**src/rtl/tt_seq_pkg.sv**
```systemverilog
// Shared types and constants for the truth-table sequencer.
// The mismatch locator is built only when TT_SEQ_MISMATCH_LOG_EN is defined.
package tt_seq_pkg;

  localparam int NUM_COMBOS = 8;
  localparam int TT_W       = 8;
  localparam int COMBO_W    = 3;

  typedef enum logic [1:0] {
    IDLE   = 2'd0,
    APPLY  = 2'd1,
    SAMPLE = 2'd2,
    DONE   = 2'd3
  } state_e;

  // Combo 0 lands in the MSB of the table, combo 7 in the LSB.
  function automatic logic [COMBO_W-1:0] bit_pos(input logic [COMBO_W-1:0] idx);
    return COMBO_W'(NUM_COMBOS - 1) - idx;
  endfunction

`ifdef TT_SEQ_MISMATCH_LOG_EN
  // Lowest combo index whose table bit is set in diff; 0 when diff is clear.
  function automatic logic [COMBO_W-1:0] first_mismatch(input logic [TT_W-1:0] diff);
    logic [COMBO_W-1:0] idx;
    idx = '0;
    for (int i = NUM_COMBOS - 1; i >= 0; i--) begin
      if (diff[bit_pos(COMBO_W'(i))]) idx = COMBO_W'(i);
    end
    return idx;
  endfunction
`endif

endpackage

```
**src/rtl/tt_settle_timer.sv**
```systemverilog
// Down-counter that times how long each input combination is held.
// load arms it; while en is high it counts to zero and flags expire on the last hold cycle.
module tt_settle_timer #(
  parameter int SETTLE_CYCLES = 4
) (
  input  logic clk,
  input  logic rst,
  input  logic load,
  input  logic en,
  output logic expire
);

  localparam int CNT_W = (SETTLE_CYCLES > 1) ? $clog2(SETTLE_CYCLES) : 1;
  localparam logic [CNT_W-1:0] LOAD_VAL = CNT_W'(SETTLE_CYCLES - 1);

  logic [CNT_W-1:0] cnt_q;
  logic [CNT_W-1:0] cnt_d;

  // NOTE: every always_comb output gets a default first so no path leaves it unassigned (no latch).
  always_comb begin
    cnt_d = cnt_q;
    if (load) begin
      cnt_d = LOAD_VAL;
    end else if (en && (cnt_q != '0)) begin
      cnt_d = cnt_q - CNT_W'(1);
    end
  end

  // NOTE: flops use non-blocking assignments so all registers update together at the edge.
  always_ff @(posedge clk) begin
    if (rst) begin
      cnt_q <= '0;
    end else begin
      cnt_q <= cnt_d;
    end
  end

  assign expire = en && (cnt_q == '0);

endmodule

```
**src/rtl/tt_sequencer.sv**
```systemverilog
// Sweeps all 8 input combinations of a 3-input gate, captures its truth table and compares it.
// Defining TT_SEQ_MISMATCH_LOG_EN adds mismatch_valid/mismatch_idx reporting the first bad combo.
module tt_sequencer
  import tt_seq_pkg::*;
#(
  parameter int SETTLE_CYCLES = 4
) (
  input  logic               clk,
  input  logic               rst,
  input  logic               start,
  input  logic               abort,
  input  logic [TT_W-1:0]    expected,
  input  logic               dut_out,
  output logic [COMBO_W-1:0] dut_in,
  output logic               busy,
  output logic               done,
  output logic [TT_W-1:0]    table_out,
  output logic               match
`ifdef TT_SEQ_MISMATCH_LOG_EN
  ,
  output logic               mismatch_valid,
  output logic [COMBO_W-1:0] mismatch_idx
`endif
);

  state_e             state_q, state_d;
  logic [COMBO_W-1:0] idx_q, idx_d;
  logic [TT_W-1:0]    work_q, work_d;
  logic [TT_W-1:0]    table_q, table_d;
  logic               match_q, match_d;
  logic [TT_W-1:0]    captured;
  logic               timer_load;
  logic               timer_en;
  logic               timer_expire;

`ifdef TT_SEQ_MISMATCH_LOG_EN
  logic               mm_valid_q, mm_valid_d;
  logic [COMBO_W-1:0] mm_idx_q, mm_idx_d;
`endif

  tt_settle_timer #(
    .SETTLE_CYCLES(SETTLE_CYCLES)
  ) u_settle_timer (
    .clk    (clk),
    .rst    (rst),
    .load   (timer_load),
    .en     (timer_en),
    .expire (timer_expire)
  );

  assign timer_en = (state_q == APPLY);

  always_comb begin
    state_d    = state_q;
    idx_d      = idx_q;
    work_d     = work_q;
    table_d    = table_q;
    match_d    = match_q;
    timer_load = 1'b0;
    captured   = work_q;
    captured[bit_pos(idx_q)] = dut_out;
`ifdef TT_SEQ_MISMATCH_LOG_EN
    mm_valid_d = mm_valid_q;
    mm_idx_d   = mm_idx_q;
`endif

    case (state_q)
      IDLE: begin
        idx_d = '0;
        // abort beats a simultaneous start
        if (start && !abort) begin
          state_d    = APPLY;
          work_d     = '0;
          timer_load = 1'b1;
        end
      end

      APPLY: begin
        if (abort) begin
          state_d = IDLE;
          idx_d   = '0;
        end else if (timer_expire) begin
          state_d = SAMPLE;
        end
      end

      SAMPLE: begin
        if (abort) begin
          state_d = IDLE;
          idx_d   = '0;
        end else begin
          work_d = captured;
          if (idx_q == COMBO_W'(NUM_COMBOS - 1)) begin
            state_d = DONE;
            idx_d   = '0;
            // Results are published only on a completed sweep.
            table_d = captured;
            match_d = (captured == expected);
`ifdef TT_SEQ_MISMATCH_LOG_EN
            mm_valid_d = |(captured ^ expected);
            mm_idx_d   = first_mismatch(captured ^ expected);
`endif
          end else begin
            state_d    = APPLY;
            idx_d      = idx_q + COMBO_W'(1);
            timer_load = 1'b1;
          end
        end
      end

      DONE: begin
        state_d = IDLE;
        idx_d   = '0;
      end

      default: begin
        state_d = IDLE;
        idx_d   = '0;
      end
    endcase
  end

  always_ff @(posedge clk) begin
    if (rst) begin
      state_q    <= IDLE;
      idx_q      <= '0;
      work_q     <= '0;
      table_q    <= '0;
      match_q    <= 1'b0;
`ifdef TT_SEQ_MISMATCH_LOG_EN
      mm_valid_q <= 1'b0;
      mm_idx_q   <= '0;
`endif
    end else begin
      state_q    <= state_d;
      idx_q      <= idx_d;
      work_q     <= work_d;
      table_q    <= table_d;
      match_q    <= match_d;
`ifdef TT_SEQ_MISMATCH_LOG_EN
      mm_valid_q <= mm_valid_d;
      mm_idx_q   <= mm_idx_d;
`endif
    end
  end

  assign busy      = (state_q == APPLY) || (state_q == SAMPLE);
  assign done      = (state_q == DONE);
  assign dut_in    = busy ? idx_q : '0;
  assign table_out = table_q;
  assign match     = match_q;

`ifdef TT_SEQ_MISMATCH_LOG_EN
  assign mismatch_valid = mm_valid_q;
  assign mismatch_idx   = mm_idx_q;
`endif

endmodule

```
**config.mk**
```make
export PLATFORM = ihp-sg13g2
export DESIGN_NAME = tt_sequencer
export DESIGN_NICKNAME = d
export VERILOG_FILES = /design/src/rtl/tt_seq_pkg.sv /design/src/rtl/tt_settle_timer.sv /design/src/rtl/tt_sequencer.sv
export SDC_FILE = /design/constraint.sdc
export NUM_CORES = 1
export LEC_CHECK = 0
export BUFFER_PORTS_ARGS = -buffer_cell sg13g2_buf_2
export CAP_MARGIN = 15
export CORE_UTILIZATION = 55
export DETAILED_ROUTE_END_ITERATION = 8
export GPL_TIMING_DRIVEN = 0
export PLACE_DENSITY = 0.8
export SYNTH_ARGS = -nofsm -noshare
export SYNTH_HDL_FRONTEND = slang
export SYNTH_SLANG_ARGS = --single-unit
```
**constraint.sdc**
```tcl
create_clock -name clk -period 1.3 [get_ports clk]
set_input_delay 0.065 -clock clk [delete_from_list [all_inputs] [get_ports clk]]
set_output_delay 0.065 -clock clk [all_outputs]
set_load 0.05 [all_outputs]
```
# Word level (Yosys, flattened, before mapping)
# Index checks and enable logic that the tools add are counted.
[classes] n_addsub=3 magnitude_cmp=2 n_eq_ne=9 mux=23 bitwise=1 reduce_logical=15
[op_table] operator="2-to-1 mux 8 bit" count=2
[op_table] operator="case mux 8 bit (2 select lines)" count=1
[op_table] operator="2-to-1 mux 2 bit" count=7
[op_table] operator="2-to-1 mux 3 bit" count=4
[op_table] operator="case mux 3 bit (3 select lines)" count=1
[op_table] operator="bitwise mux 8 bit" count=1
[op_table] operator="equality test 8 bit" count=1
[op_table] operator="case mux 2 bit (4 select lines)" count=1
[op_table] operator="inequality test 2 bit, second input constant" count=3
[op_table] operator="AND reduction 3 bit" count=2
[op_table] operator="nonzero test 2 bit" count=3
[op_table] operator="equality test 2 bit, second input constant" count=2
[op_table] operator="logical AND 1 bit" count=4
[op_table] operator="logical NOT 2 bit" count=2
[op_table] operator="< comparator 3 x 4 -> 1 bit, second input constant" count=1
[op_table] operator="2-to-1 mux 1 bit" count=4
[op_table] operator="adder 3 x 1 -> 3 bit, second input constant" count=1
[op_table] operator="demux 1 bit (select 3 bit)" count=1
[op_table] operator="equality test 3 bit, second input constant" count=1
[op_table] operator="greater-or-equal comparator 3 x 1 -> 1 bit, second input constant" count=1
[op_table] operator="inequality test 3 bit, second input constant" count=1
[op_table] operator="subtractor 3 bit, first input constant" count=1
[op_table] operator="equality test 2 x 1 -> 1 bit, second input constant" count=1
[op_table] operator="case mux 1 bit (2 select lines)" count=1
[op_table] operator="other kinds (6)" count=6
[word_totals] regBits=24 elab_cells=59

# Logic depth before layout (Yosys ltp)
# Gate-level depths: netlist of run 1.
[logic_depth] depth_word=8 mapped_depth=6 mapped_depth_nobuf=5

# Cells and area by module
# From an unflattened synthesis of run 1, not the netlist that was laid out.
[unflattened] cells_unflattened=179 hier_area_um2=2607.0
[modules_own_cells] module="tt_sequencer" instances=1 cells_each=168 area_per_inst_um2=2432.8
[modules_own_cells] module="tt_settle_timer" instances=1 cells_each=11 area_per_inst_um2=174.2

# Worst setup path after synthesis of run 1
# Ideal clock, no wire load.
[synth_path] path_kind="register -> output" startpoint="register state_q[1]" endpoint="output dut_in[0]" arrival_time_ps=1011 required_time_ps=1235 path_slack_ps=224 path_stages_with_launch=5 path_cell_list="dfrbpq_1 -> nand2b_1 -> buf_1 -> nand2_1 -> and2_1"
[synth_via] elab_chain_len=3 word_cells_on_any_way=4
[synth_lines] element="from (decl)" line="tt_sequencer.sv:26" source="state_e state_q, state_d;"
[synth_lines] element="from (signal assigned)" line="tt_sequencer.sv:135" source="state_q <= state_d;"
[synth_lines] element="equality test 2 x 1 -> 1 bit or equality test 2 bit (tied branches)" line="tt_sequencer.sv:147" source="assign busy = (state_q == APPLY) || (state_q == SAMPLE);"
[synth_lines] element="logical OR 1 bit (*)" line="tt_sequencer.sv:147"
[synth_lines] element="net busy" line="tt_sequencer.sv:15" source="output logic busy,"
[synth_lines] element="2-to-1 mux 3 bit (*)" line="tt_sequencer.sv:149" source="assign dut_in = busy ? idx_q : '0;"
[synth_lines] element="to (decl)" line="tt_sequencer.sv:14" source="output logic [COMBO_W-1:0] dut_in,"
# Mark *: on every way through the listed nets, which the timed path passes. The rest lies on a longest branch.

# Worst setup path in the final report of run 1
[layout_path] startpoint="register idx_q[1]" endpoint="register match_q (netlist: match)"
[layout_via] elab_chain_len=7 word_cells_on_any_way=10
[layout_lines] element="from (decl)" line="tt_sequencer.sv:27" source="logic [COMBO_W-1:0] idx_q, idx_d;"
[layout_lines] element="from (signal assigned)" line="tt_sequencer.sv:136" source="idx_q <= idx_d;"
[layout_lines] element="subtractor 3 bit" line="tt_seq_pkg.sv:18" source="return COMBO_W'(NUM_COMBOS - 1) - idx;"
[layout_lines] element="< comparator 3 x 4 -> 1 bit (implied by the code) or greater-or-equal comparator 3 x 1 -> 1 bit (tied branches)" line="tt_sequencer.sv:61" source="captured[bit_pos(idx_q)] = dut_out;"
[layout_lines] element="logical AND 1 bit (implied by the code)" line="tt_sequencer.sv:61"
[layout_lines] element="2-to-1 mux 1 bit (implied by the code)" line="tt_sequencer.sv:61"
[layout_lines] element="demux 1 bit (select 3 bit)" line="tt_sequencer.sv:61"
[layout_lines] element="bitwise mux 8 bit" line="tt_sequencer.sv:61"
[layout_lines] element="equality test 8 bit" line="tt_sequencer.sv:98" source="match_d = (captured == expected);"
[layout_lines] element="to (signal assigned)" line="tt_sequencer.sv:139" source="match_q <= match_d;"
[layout_lines] element="to (decl)" line="tt_sequencer.sv:30" source="logic match_q, match_d;"
# Parallel ways exist; a longest one is shown, timed or not.
# A chain may end at the register's enable or synchronous reset.

==> flow_summary.yaml, run 1 <==
run:
  maxCapViolCount: 0
detailed_routing:
  viasPerCell: 5.78
  vias: 1278
  wl_metal2_um: 2620
  ant_nets: 0
  wl_metal3_um: 1980
  routedWlPerCell_um: 21.6
  drt_pass1_iterations: 4
  top_layer: "Metal4"
  routed-wl-metal4_um: 171
  drt_iter0_drc: 182
  wirelength_um: 4770
  drc_errors: 0
placement:
  routabilityCongestion: 0.495
  place_worst_setup_slack_ns: 0.0262
  dp_cells: 215
  hpwl_um: 3800
  io_buffers: 24
grt:
  antenna_found_initial: 0
  grt_first_pass_wirelength_um: 7860
  grt_use_total: 0.0679
  grt_pass1_vias: 1296
  grt_max_degree: 9
  globalRouteOverflowTotal: 0
power_and_ir_drop:
  powerDensity_mw_per_mm2: 430
  cellLeakagePower_nw: 95.2
  vdd_ir_drop_max_v: 0.00259
worst_setup_path:
  required_ns: 1.38
  crit_path_start_kind: "flip-flop"
  worst_setup_path_end_kind: "flip-flop"
  crit_type: "reg -> reg"
  cp.arrival_ns: 1.34
  worstPathMaxFanout: 8
  r2r_slack_ns: 0.04
yosys:
  synth-compound-area-share: 0.145
  synth_comb_area_leader: "simple AND/OR/NAND/NOR gates"
  synth.top_cells.by_area: "dfrbpq_1, o21ai_1, nor2_1, nor3_1, a22oi_1"
  synth.area.mux_share: 0.0304
  yosysTopAreaCell: "dfrbpq_1"
  synth_xor_area_frac: 0.0297
  synthSimpleGateAreaFrac: 0.290
  yosysTopAreaCellShare: 0.461
  yosysSeqAreaShare: 0.461
  syn_inst: 161
  ys_seq_elements: 23
  synth_area_per_cell_um2: 15.2
  synth_area_mm2: 0.00244
  synth-warning-count: 1
  synth_cell_types: 29
timing:
  post-route-period-util: 0.972
  skew_ns: 0.00417
  period_minus_slack_ns: 1.26
  tightest_slew_ns: 0.316
  setup-violations-final: 0
  worst_slack_ns: 0.0362
  drv_fanout: 0
  holdWs_ns: 0.0713
  slew_headroom: 0.874
  finalMaxSlewViolations: 0
  fmax_ghz: 0.791
  final-hold-violation-count: 0
  rsz0062_at_grt: "true"
die:
  dieArea_mm2: 0.0103
  num_io_pins: 27
  taps: 0
  die_x_um: 102
  rows: 17
  initial_core_util: 0.574
  design.core.area_mm2: 0.00426
  die_h_um: 102
finish:
  final_nets: 235
  num-fill-cells: 210
  fin_cells: 221
  antenna_cells: 0
  drive_gt1_frac: 0.186
  mostFrequentLayoutCells: "buf_2, dfrbpq_1, tiehi"
  utilization: 0.694
  final_common_cell: "buf_2"
  syn2layout_area_growth_pct: 20.8
clocking:
  clkTransAtPathRegs_ns: 0.07
  cts_buffer_depth: 2
  cts_buffers: 5
  cts_setup_buffers: 0
  clock-sinks: 23
  htree_levels: 2
  clock_latency_ns: 0.20
  ctsHoldBuffers: 0
  cts_tree: "built"
  root_buffer: "buf_2"
min_path:
  worstHoldPathType: "in -> reg"
status:
  status: "complete, no violations"
==> cell families after synthesis <==
group,after synthesis
flip-flops,23
multiplexers,4
AND/OR/NAND/NOR,77
buffers and inverters,15
other,1
XOR/XNOR,5
AO/OA/AOI/OAI,36
==> through the flow <==
stage / total power, mW / cell area (µm²) / setup TNS, ns
2_1_floorplan: 1.03 / 2600 / 0
3_3_place_gp: 1.05 / 2820 / 0
3_5_place_dp: 1.05 / 2880 / 0
4_1_cts: 1.27 / 2930 / 0
5_1_grt: 1.31 / 2950 / -0.0817
6_report: 1.27 / 2950 / 0
==> registers in the layout, summed over array words and instances, names as in the netlist <==
register / flops
table_out: 8
work_q: 7
idx_q: 3
state_q: 2
u_settle_timer.cnt_q: 2
match: 1
==> layout make-up <==
type,instances,area [µm²],area share
plain buffers,9,68.9,0.0234
flip-flops and latches,23,1130,0.382
tie cells,23,167,0.0565
clock inverters,1,5.44,0.00184
clock buffers,5,45.4,0.0154
multi-input cells,122,1230,0.415
repair buffers,32,279,0.0947
inverters,6,32.7,0.0111
==> where the power goes <==
group,total (mW),internal [mW],switching [mW]
clock network,0.231,0.0794,0.151
registers,0.961,0.956,0.00513
logic,0.0771,0.0291,0.0479
total,1.27,1.06,0.204
==> worst paths after layout <==
| kind | cells after the start | startpoint | to |
|---|---|---|---|
| worst max-delay path | 7 | idx_q[1] | match |
| worst min-delay path | 2 | rst | table_out[2] |
| worst max register to register | 7 | idx_q[1] | match |
| worst min register to register | 2 | match | match |
==> Yosys cell counts (all sizes together) <==
cell type	n
a21o	1
a21oi	10
a221oi	1
a22oi	10
and2	5
and3	4
buf	9
dfrbpq	23
inv	6
mux2	4
nand2	11
nand2b	6
nand3	7
nand3b	4
nand4	2
nor2	17
nor2b	4
nor3	14
o21ai	14
or2	2
or4	1
tiehi	1
xnor2	3
xor2	2
==> critical path, cell delays in order (launching register included) <==
cell      delay [ns]
dfrbpq_1        0.20
buf_2           0.09
buf_1           0.14
nand2b_1        0.15
o21ai_1         0.18
a21o_1          0.15
nand4_1         0.13
o21ai_1         0.11
==> routing by layer <==
metal   up-vias  global-route usage
Metal1      683                   -
Metal2      562               0.181
Metal3       33              0.0977
Metal4        0             0.00470
Metal5        -                   0
==> what timing repair did <==
| item | in CTS | in global routing |
|---|---|---|
| gates resized for setup | 1 | 4 |
| endpoints found under the setup margin | 1 | 9 |
| pin swaps | 0 | 1 |
No activity file was read; power rests on OpenSTA's default activity.
==> run 2: changes to the inputs <==
Settings changed: PLACE_DENSITY 0.8 to 0.84.
==> run 2 against run 1 <==
Against the previous run:
- flip-flop and latch count stayed put
- clock skew up 0.0051 ns
- worst hold slack worse by 0.016 ns
- critical endpoint unchanged
- sequential power about the same
- cell count up 2.3%
- fmax rose by 0.53%
- first-iteration DRC count shrank 58%
==> flow_summary.yaml, run 2 (same netlist as run 1, synthesis figures left out) <==
detailed_routing:
  routed-wl-metal4_um: 206
  viasPerCell: 5.90
  wirelength_um: 4900
  vias: 1334
  routedWlPerCell_um: 21.7
  drt_pass1_iterations: 4
  drc_errors: 0
  wl_metal2_um: 2670
  wl_metal3_um: 2030
  ant_nets: 0
  drt_iter0_drc: 77
timing:
  skew_ns: 0.00923
  slew_headroom: 0.880
  drv_fanout: 0
  final-hold-violation-count: 0
  post-route-period-util: 0.967
  tightest_slew_ns: 0.300
  period_minus_slack_ns: 1.26
  finalMaxSlewViolations: 0
  tns_ns: 0
  fmax_ghz: 0.795
  rsz0062_at_grt: "true"
  setup-violations-final: 0
clocking:
  cts_buffer_depth: 2
  cts_tree: "built"
  root_buffer: "buf_2"
  clkTransAtPathRegs_ns: 0.07
  clock-sinks: 23
  htree_levels: 2
  clock_latency_ns: 0.21
  cts_buffers: 5
finish:
  drive_gt1_frac: 0.186
  utilization: 0.702
  final_nets: 240
  final_common_cell: "buf_2"
  mostFrequentLayoutCells: "buf_2, tiehi, dfrbpq_1"
  largest_reg_flops: 8
  antenna_cells: 0
  syn2layout_area_growth_pct: 22.3
power_and_ir_drop:
  switching_share: 0.161
  power_frac_comb: 0.062
  cellLeakagePower_nw: 92.9
  p_int_mw: 1.06
  pwr-share-clk: 0.181
  vdd_ir_drop_max_v: 0.00282
  powerDensity_mw_per_mm2: 424
  sequentialPowerShare: 0.757
  p_sw_mw: 0.205
worst_setup_path:
  worstPathCellList: "buf_2 > buf_1 > inv_1 > nor3_1 > a221oi_1 > nand4_1 > o21ai_1"
  cp_top_family: "buffers and inverters"
  required_ns: 1.38
  reg2reg_depth: 7
  critPathSlowestCell: "dfrbpq_1"
  crit_cells: 7
  crit_type: "reg -> reg"
  worstPathMaxFanout: 8
  cp_num_buf_inv: 3
  crit_path_start_kind: "flip-flop"
  worst_setup_path_end_kind: "flip-flop"
  cp.arrival_ns: 1.34
  critical-path-max-stage-delay_ns: 0.20
grt:
  antenna_found_initial: 0
  grt_pass1_vias: 1359
  grt_use_total: 0.0682
  globalRouteOverflowTotal: 0
  grt_max_degree: 9
  grt_first_pass_wirelength_um: 8040
min_path:
  worstHoldPathType: "in -> reg"
  min_path_cells: 2
placement:
  routabilityCongestion: 0.483
  io_buffers: 24
  hpwl_um: 3780
die:
  num_io_pins: 27
  die_h_um: 102
  dieArea_mm2: 0.0103
  taps: 0
  die_x_um: 102
  initial_core_util: 0.574
  design.core.area_mm2: 0.00426
  rows: 17
run:
  maxCapViolCount: 0
status:
  status: "complete, no violations"
[run 2: power groups by stage]
stage                     logic (mW)  registers (mW)  clock network [mW]
after floorplan               0.0471           0.978                   0
after global placement        0.0684           0.979                   0
after detailed placement      0.0746           0.980                   0
after CTS                     0.0749           0.960               0.239
after global routing          0.0873           0.959               0.266
final                         0.0782           0.961               0.230
[run 2: layout make-up]
type | count | area, µm²
repair buffers | 37 | 321
tie cells | 23 | 167
fillers | 204 | 1270
clock buffers | 5 | 45.4
multi-input cells | 122 | 1220
clock inverters | 1 | 5.44
inverters | 6 | 32.7
plain buffers | 9 | 70.8
flip-flops and latches | 23 | 1130
[run 2: timing repair]
| item | CTS | global route |
|---|---|---|
| resized for setup | 1 | 6 |
| endpoints found under the setup margin | 1 | 7 |
| pin swaps | 0 | 2 |
| setup buffers | 0 | 5 |
| hold buffers | 0 | 0 |
[run 2: per-stage QoR]
step | std cells | hold WS [ns] | area, µm² | worst slack, ns | total power, mW
global route | 226 | 0.0412 | 2990 | -0.0475 | 1.31
finish | 226 | 0.0554 | 2990 | 0.0429 | 1.27
global placement | 207 | 0.275 | 2820 | 0.0634 | 1.05
floorplan | 183 | 0.238 | 2600 | 0.224 | 1.03
detailed placement | 215 | 0.277 | 2880 | -0.00772 | 1.05
CTS | 221 | 0.0471 | 2930 | 0.0198 | 1.27
[run 2: metal layers]
layer   part of all wire  vias up  track usage
Metal1                 -      691            -
Metal2              0.54      610        0.187
Metal3              0.41       33       0.0967
Metal4             0.042        0      0.00235
Metal5                 0        -            0
[run 2: worst paths after layout]
kind,startpoint,endpoint,slack (ns)
setup / recovery,idx_q[2],match,0.04
hold / removal,rst,table_out[2],0.06
setup reg to reg,idx_q[2],match,0.04
hold reg to reg,match,match,0.30
==> run 3: changes to the inputs <==
Clock period 1.3 ns to 1.63 ns, I/O delays scaled along.
==> run 3 against run 2 <==
Against the previous run:
- combinational power down 21%
- clock power down 20%
- final area down 2.0%
- largest cell class unchanged
- first-iteration DRC count up 6.5%
- critical path depth down 1
- cell count down 2.2%
- register-to-register slack better by 0.25 ns
- die area unchanged
- sequential power down 20%
- flip-flop and latch count unchanged
- utilization down 1.4 points
- non-clock buffer count down 5
==> flow_summary.yaml, run 3 (same netlist as run 1, synthesis figures left out) <==
die:
  initial_core_util: 0.574
  dieArea_mm2: 0.0103
  die_h_um: 102
  design.core.area_mm2: 0.00426
  taps: 0
  rows: 17
  num_io_pins: 27
  die_x_um: 102
worst_setup_path:
  worst_setup_path_end_kind: "flip-flop"
  worstPathCellList: "nand2b_2 > nor3_2 > buf_1 > and3_1 > nand4_1 > o21ai_1"
  required_ns: 1.71
  critPathSlowestCell: "dfrbpq_1"
  cp.arrival_ns: 1.42
  critical-path-max-stage-delay_ns: 0.24
  crit_path_start_kind: "flip-flop"
  crit_type: "reg -> reg"
  reg2reg_depth: 6
  worstPathMaxFanout: 8
finish:
  antenna_cells: 0
  final_common_cell: "buf_2"
  fin_cells: 221
  largest_reg_flops: 8
  final_nets: 235
  mostFrequentLayoutCells: "buf_2, dfrbpq_1, tiehi"
  syn2layout_area_growth_pct: 19.9
  drive_gt1_frac: 0.163
  utilization: 0.688
timing:
  post-route-period-util: 0.818
  slew_headroom: 0.878
  drv_fanout: 0
  period_minus_slack_ns: 1.33
  final-hold-violation-count: 0
  fmax_ghz: 0.750
  tns_ns: 0
  setup-violations-final: 0
  tightest_slew_ns: 0.306
  skew_ns: 0.00981
  finalMaxSlewViolations: 0
  rsz0062_at_grt: "false"
clocking:
  clock-sinks: 23
  cts_resized: 0
  clkTransAtPathRegs_ns: 0.07
  clock_latency_ns: 0.21
  cts_buffer_depth: 2
  cts_setup_buffers: 0
  root_buffer: "buf_2"
  cts_tree: "built"
  cts_buffers: 5
  ctsHoldBuffers: 0
  htree_levels: 2
detailed_routing:
  drt_pass1_iterations: 4
  routed-wl-metal4_um: 158
  wl_metal2_um: 2540
  routedWlPerCell_um: 21.2
  viasPerCell: 5.89
  ant_nets: 0
  vias: 1301
  drt_iter0_drc: 82
  wirelength_um: 4680
  wl_metal3_um: 1990
  drc_errors: 0
power_and_ir_drop:
  vdd_ir_drop_max_v: 0.00234
  powerDensity_mw_per_mm2: 345
  power.total_mw: 1.01
  cellLeakagePower_nw: 93.6
min_path:
  min_path_cells: 2
  worstHoldPathType: "in -> reg"
grt:
  antenna_found_initial: 0
  grt_pass1_vias: 1352
  grt_max_degree: 9
  grt_first_pass_wirelength_um: 8040
  grt_use_total: 0.0682
  globalRouteOverflowTotal: 0
placement:
  routabilityCongestion: 0.483
  dp_cells: 215
  io_buffers: 24
  hpwl_um: 3780
run:
  maxCapViolCount: 0
status:
  status: "complete, no violations"
## run 3: changes by cell type in the layout (fill, tap and decap cells not counted), sizes merged
| cell | previous run | this run |
|---|---|---|
| buf | 51 | 46 |
## run 3: layout make-up
| cell class | instances | area, µm² |
|---|---|---|
| clock inverter | 1 | 5.44 |
| inverter | 6 | 32.7 |
| timing repair buffer | 32 | 276 |
| fill | 218 | 1330 |
| sequential | 23 | 1130 |
| buffer | 9 | 68.9 |
| tie | 23 | 167 |
| multi-input combinational | 122 | 1210 |
| clock buffer | 5 | 45.4 |
## run 3: stage by stage
stage               instance area (µm²)  hold slack (ns)  setup slack, ns
floorplan                          2600            0.255            0.537
detailed placement                 2880            0.280            0.322
global route                       2930           0.0577            0.184
CTS                                2930           0.0636            0.293
global placement                   2820            0.275            0.393
finish                             2930           0.0728            0.297
## run 3: worst max-delay path, delay by kind of cell, from the launching register on
family,cells,cell delay (ns)
buffers and inverters,1,0.21
and+or+nand+nor,4,0.65
AOI/OAI and AO/OA,1,0.11
DFF,1,0.24
## run 3: layer usage
metal,vias up,global-route usage,share of wire
Metal4,0,0.00188,0.034
Metal3,35,0.0967,0.42
Metal2,587,0.187,0.54
Metal1,679,-,-
Metal5,-,0,0
## run 3: path summary, 6_finish.rpt
check,from,endpoint,slack (ns)
max,state_q[0],match,0.30
min,rst,table_out[2],0.07
max reg2reg,state_q[0],match,0.30
min reg2reg,match,match,0.30
## run 3: where the power goes
| group | total (mW) | internal (mW) | switching, mW |
|---|---|---|---|
| Combinational | 0.0615 | 0.0229 | 0.0386 |
| Clock | 0.183 | 0.0633 | 0.120 |
| Sequential | 0.766 | 0.762 | 0.00427 |
| Total | 1.01 | 0.848 | 0.163 |
